[config.mk]
export PLATFORM = asap7
export DESIGN_NAME = imem_loader
export DESIGN_NICKNAME = d
export VERILOG_FILES = /design/src/rtl/imem_loader_pkg.sv /design/src/rtl/imem_loader_byte_packer.sv /design/src/rtl/imem_loader.sv
export SDC_FILE = /design/constraint.sdc
export NUM_CORES = 1
export LEC_CHECK = 0
export BUFFER_PORTS_ARGS = -buffer_cell BUFx2_ASAP7_75t_R
export CORE_MARGIN = 1
export CORE_UTILIZATION = 42
export CORNER = TC
export CTS_BUF_LIST = BUFx4_ASAP7_75t_R BUFx8_ASAP7_75t_R
export CTS_CLUSTER_DIAMETER = 15
export DETAILED_ROUTE_END_ITERATION = 8
export GPL_ROUTABILITY_DRIVEN = 0
export PLACE_DENSITY = 0.62
export SYNTH_ARGS = -nofsm -noshare
export SYNTH_HDL_FRONTEND = slang
export SYNTH_SLANG_ARGS = --single-unit
[constraint.sdc]
# times in ps, capacitances in fF
create_clock -name clk -period 520 [get_ports clk]
set_input_delay 0 -clock clk [delete_from_list [all_inputs] [get_ports clk]]
set_output_delay 0 -clock clk [all_outputs]
set_load 3 [all_outputs]
[src/rtl/imem_loader_pkg.sv]
// Shared definitions for the instruction-memory loader.
//   - FSM state encoding
//   - address / word / byte / count widths and the default load depth
//   - lane_lsb(): bit offset of a byte lane inside the assembled word
package imem_loader_pkg;

  localparam int ADDR_W    = 8;
  localparam int WORD_W    = 32;
  localparam int BYTE_W    = 8;
  localparam int CNT_W     = 9;
  localparam int DEPTH_DEF = 256;

  typedef enum logic [2:0] {
    ST_IDLE  = 3'd0,
    ST_LOAD  = 3'd1,
    ST_WRITE = 3'd2,
    ST_DONE  = 3'd3,
    ST_ERR   = 3'd4
  } state_e;

  // Byte k of the stream lands at bit 8*(3-k) when MSB first, else 8*k.
  function automatic logic [4:0] lane_lsb(input logic msb_first, input logic [1:0] idx);
    return msb_first ? {~idx, 3'b000} : {idx, 3'b000};
  endfunction

endpackage

[src/rtl/imem_loader_byte_packer.sv]
// byte_packer: assembles four stream bytes into one 32-bit word.
//   clk, rstd  : clock, async active-low reset
//   clr        : restart packing at lane 0 (new load)
//   push       : a byte is accepted this cycle
//   byte_in    : the accepted byte
//   word       : assembled word (lanes per MSB_FIRST)
//   full       : all four lanes written by the most recent push
//   byte_cnt   : lane the next byte will occupy
module byte_packer
  import imem_loader_pkg::*;
#(
  parameter bit MSB_FIRST = 1'b1
) (
  input  logic              clk,
  input  logic              rstd,
  input  logic              clr,
  input  logic              push,
  input  logic [BYTE_W-1:0] byte_in,
  output logic [WORD_W-1:0] word,
  output logic              full,
  output logic [1:0]        byte_cnt
);

  logic [WORD_W-1:0] lanes_q, lanes_d;
  logic [1:0]        cnt_q, cnt_d;
  logic              full_q, full_d;

  always_comb begin
    lanes_d = lanes_q;
    cnt_d   = cnt_q;
    full_d  = full_q;
    if (clr) begin
      cnt_d  = 2'd0;
      full_d = 1'b0;
    end else if (push) begin
      lanes_d[lane_lsb(MSB_FIRST, cnt_q) +: BYTE_W] = byte_in;
      cnt_d  = cnt_q + 2'd1;
      full_d = (cnt_q == 2'd3);
    end
  end

  always_ff @(posedge clk or negedge rstd) begin
    if (!rstd) begin
      cnt_q  <= 2'd0;
      full_q <= 1'b0;
    end else begin
      cnt_q  <= cnt_d;
      full_q <= full_d;
    end
  end

  // Lane contents are pure data; every lane is rewritten before it is used.
  always_ff @(posedge clk) begin
    lanes_q <= lanes_d;
  end

  assign word     = lanes_q;
  assign full     = full_q;
  assign byte_cnt = cnt_q;

endmodule

[src/rtl/imem_loader.sv]
// imem_loader: receives a byte stream and writes it, word by word, into an
// external instruction memory starting at a given word address.
//   clk, rstd                    : clock, async active-low reset
//   start, base                  : begin a load at word address base
//   in_valid/in_data/in_last     : byte stream in; in_ready accepts a byte
//   wr_en/wr_addr/wr_data        : instruction memory write port
//   busy, done, err, words       : status (done/err sticky until next start)
module imem_loader
  import imem_loader_pkg::*;
#(
  parameter bit MSB_FIRST = 1'b1,
  parameter int DEPTH     = DEPTH_DEF
) (
  input  logic              clk,
  input  logic              rstd,
  input  logic              start,
  input  logic [ADDR_W-1:0] base,
  input  logic              in_valid,
  input  logic [BYTE_W-1:0] in_data,
  input  logic              in_last,
  output logic              in_ready,
  output logic              wr_en,
  output logic [ADDR_W-1:0] wr_addr,
  output logic [WORD_W-1:0] wr_data,
  output logic              busy,
  output logic              done,
  output logic              err,
  output logic [CNT_W-1:0]  words
);

  state_e            state_q, state_d;
  logic [ADDR_W-1:0] addr_q, addr_d;
  logic [CNT_W-1:0]  words_q, words_d;
  logic              last_q, last_d;

  logic              start_ok;
  logic              hs;
  logic [WORD_W-1:0] pk_word;
  logic              pk_full;
  logic [1:0]        pk_cnt;

  assign start_ok = start && (state_q == ST_IDLE || state_q == ST_DONE || state_q == ST_ERR);
  assign hs       = in_valid && (state_q == ST_LOAD);

  byte_packer #(.MSB_FIRST(MSB_FIRST)) u_packer (
    .clk      (clk),
    .rstd     (rstd),
    .clr      (start_ok),
    .push     (hs),
    .byte_in  (in_data),
    .word     (pk_word),
    .full     (pk_full),
    .byte_cnt (pk_cnt)
  );

  always_comb begin
    state_d = state_q;
    addr_d  = addr_q;
    words_d = words_q;
    last_d  = last_q;
    case (state_q)
      ST_IDLE, ST_DONE, ST_ERR: begin
        if (start_ok) begin
          state_d = ST_LOAD;
          addr_d  = base;
          words_d = '0;
          last_d  = 1'b0;
        end
      end
      ST_LOAD: begin
        if (hs) begin
          if (pk_cnt == 2'd3) begin
            state_d = ST_WRITE;
            last_d  = in_last;
          end else if (in_last) begin
            // Image ended mid-word: the partial word is dropped.
            state_d = ST_ERR;
          end
        end
      end
      ST_WRITE: begin
        addr_d  = addr_q + 8'd1;
        words_d = words_q + 9'd1;
        if (last_q)
          state_d = ST_DONE;
        else if (words_q + 9'd1 == CNT_W'(DEPTH))
          state_d = ST_ERR;
        else
          state_d = ST_LOAD;
      end
      default: state_d = ST_IDLE;
    endcase
  end

  always_ff @(posedge clk or negedge rstd) begin
    if (!rstd) begin
      state_q <= ST_IDLE;
      addr_q  <= '0;
      words_q <= '0;
      last_q  <= 1'b0;
    end else begin
      state_q <= state_d;
      addr_q  <= addr_d;
      words_q <= words_d;
      last_q  <= last_d;
    end
  end

  assign in_ready = (state_q == ST_LOAD);
  assign busy     = (state_q == ST_LOAD) || (state_q == ST_WRITE);
  assign done     = (state_q == ST_DONE);
  assign err      = (state_q == ST_ERR);
  assign words    = words_q;
  assign wr_en    = (state_q == ST_WRITE) && pk_full;
  assign wr_addr  = addr_q;
  // Word is only presented during the write strobe so reset shows zero.
  assign wr_data  = wr_en ? pk_word : '0;

endmodule

==> out/results.ini <==
[global_route]
grt_pass1_vias = 2961
grt_pass1_wl_um = 1310
grt-ovfl-total = 0
grt_start_max_net_pins = 34
globalRouteTotalUtil = 0.0726

[setup_path]
critPathKind = flop to primary output
reg2reg_slack_ps = 186
cp_max_fo = 33
critPathRequiredTime_ps = 520
slowest_stage = OR2x2
path_delay_family = simple AND/OR/NAND/NOR gates
endpoint_kind = primary output
arrival_ps = 396
cp.buffers_inverters = 2
worstPathCellList = INVx4 > OR3x1 > OR2x2 > NOR2x1 > BUFx2
r2r_cells = 6
startpoint_type = flop
r2r-end = u_packer.word[19]
regToRegStartpoint = state_q[0]
slowest_delay_ps = 102

[sta]
fin_skew_ps = 4.35
finalHoldViolCount = 0
finalSetupTns_ps = 0
slew_viol_final = 0
worst_pin_slew_ps = 185
period_share = 0.762
min_period_ps = 396
slew_headroom = 0.421
rsz0062_at_grt = no
setup_violations = 0
max_freq_mhz = 2520

[cells_and_area]
area_growth_pct = 31.1
nNetsFinal = 466
fill_cells = 551
antenna_cells = 0
final_util = 0.570
seq_area_sq_um = 18.4
multiInputGateArea_sq_um = 18.4
drive_gt1_frac = 0.397

[clock_network]
cts_resized = 0
clk_latency_ps = 60
cts_root_buf = BUFx4
cts_buffer_depth = 2
htreeDepth = 2
clkSinkCount = 56
cts_buffers = 5
ctsHoldBuffers = 60
cts_tree = built
clk_pin_slew_ps = 30
postCtsSetupRepairBufs = 0

[yosys]
yosysMostFrequentCell = NOR2x1
async_flop_share = 0.429
netlist_area_sq_um = 39.7
synth_top_area_share = 0.235
ys_top_cells_by_area = DFFHQNx1 24%, DFFASRHQNx1 23%, NOR2x1 14%, AO21x1 8.4%, OA21x2 3.6%
synth-main-ff-cell = DFFHQNx1
ys_warn_count = 1
yosysSeqAreaShare = 0.465
synth_top_cell_by_area = DFFHQNx1
ys_seq_elements = 56
yosysUniqueCellTypes = 29
syn_inst = 299
syn_area_per_cell_sq_um = 0.133
yosys-top-cells-count = 62 x NOR2x1, 38 x AO21x1, 32 x DFFHQNx1

[worst_hold_path]
min_to = state_q[0]
hold_path.class = input pin to flop
hold_depth = 5
min-delay-start = start

[pwr]
peakVddDrop_mv = 2.83
p_leak_nw = 41.3
swShare = 0.368
clkPwrFrac = 0.117
p_per_area_nw_per_um2 = 10400
p_sw_uw = 198
p_int_uw = 340
power_frac_seq = 0.473
fin_total_pwr_uw = 539
combPwrFrac = 0.411

[drt]
wl_per_cell_um = 1.55
remaining_drc_errors = 0
totalWireLength_um = 801
drtIter0Drc = 78
via_per_inst = 6.01
drt.antenna.violating_nets = 0
dr.pass1.iters = 3
num_vias = 3100

[place]
hpwl_um = 568
io_buffers = 74

[die]
start_util = 0.434
dieArea_sq_um = 137
fp.dieW_um = 11.7
die_y_um = 11.7
core_area_sq_um = 91.3
row_count = 35
boundaryPins = 75

[status]
status = finished, final reports clean

[flow_run]
maxCapViolCount = 0

[state kept, by name, summed over array words and instances (netlist names)]
register and count:
state_q 3, u_packer.byte_cnt 2, u_packer.word 32, words 9, wr_addr 8, last_q 1, u_packer.full 1
[cell type report]
type | instances | share of cell area
clock inverter | 3 | 0.00897
multi-input combinational | 195 | 0.354
inverter | 29 | 0.0255
timing repair buffer | 134 | 0.188
tap | 70 | 0.0392
sequential | 56 | 0.354
clock buffer | 5 | 0.00981
tie | 24 | 0.0202
[worst max-delay path by stage]
stage / to / cells after the start / start / slack (ps)
6_report: wr_data[23] / 5 / state_q[2] / 124
5_1_grt: wr_data[27] / 5 / state_q[2] / 104
4_1_cts: wr_data[24] / 5 / state_q[2] / 125
3_5_place_dp: u_packer.word[2] / 5 / state_q[1] / 195
3_3_place_gp: u_packer.word[6] / 5 / state_q[1] / 198
2_1_floorplan: wr_addr[7] / 5 / state_q[2] / 228
[kinds of logic (layout without fill, tap and decap cells)]
logic type                after synthesis  after routing  synth area share
DFF                                    56             56             0.465
and+or+nand+nor                       122            122             0.278
xor gates and xnor gates                1              1           0.00404
buffers and inverters                  47            171            0.0698
AOI/OAI and AO/OA                      72             72             0.183
other                                   1             24           0.00110
[power by group through the flow]
stage          Combinational, mW  Clock (mW)  Sequential, mW
2_1_floorplan              0.176           0           0.251
3_3_place_gp               0.198           0           0.260
3_5_place_dp               0.199           0           0.260
4_1_cts                    0.221      0.0640           0.255
5_1_grt                    0.233      0.0671           0.259
6_report                   0.221      0.0629           0.255
[through the flow]
stage	cell area (sq um)	instances	hold slack, ps	setup WS, ps
finish	52.0	516	1.87	124
global route	52.0	516	0.803	104
CTS	52.0	516	0.573	125
detailed placement	46.7	448	21.3	195
global placement	46.7	448	21.8	198
floorplan	40.7	322	-21.2	228
[placed cells by master, fill, tap and decap left out, drive strengths merged, types with 5 or more instances in the layout]
master     Yosys  routed
AND4           5       5
NAND2         14      14
DFFASRHQN     24      24
TIEHI          1      24
DFFHQN        32      32
AO21          38      38
OR2            5       5
NOR2          62      62
OA21          14      14
AND2           7       7
OR3            9       9
AOI21          5       5
INV           29      31
BUF           18     139
OR4            6       6
AND3           9       9
[worst reg2reg max path: stages (launching register included)]
cell and delay, ps:
DFFASRHQNx1 87, INVx2 22, AND3x1 54, AND4x1 100, NOR2x1 27, AO21x1 26, BUFx2 20
[per-layer routing]
| metal | routed length [um] | track usage | share of wire | vias up |
|---|---|---|---|---|
| M7 | 0 | 0 | 0 | - |
| M6 | 0 | 0 | 0 | 0 |
| M5 | 44 | 0.0265 | 0.055 | 0 |
| M4 | 56 | 0.0220 | 0.070 | 55 |
| M3 | 351 | 0.136 | 0.44 | 143 |
| M2 | 349 | 0.172 | 0.44 | 1645 |
| M1 | - | - | - | 1257 |
No activity file was read; power rests on OpenSTA's default activity.
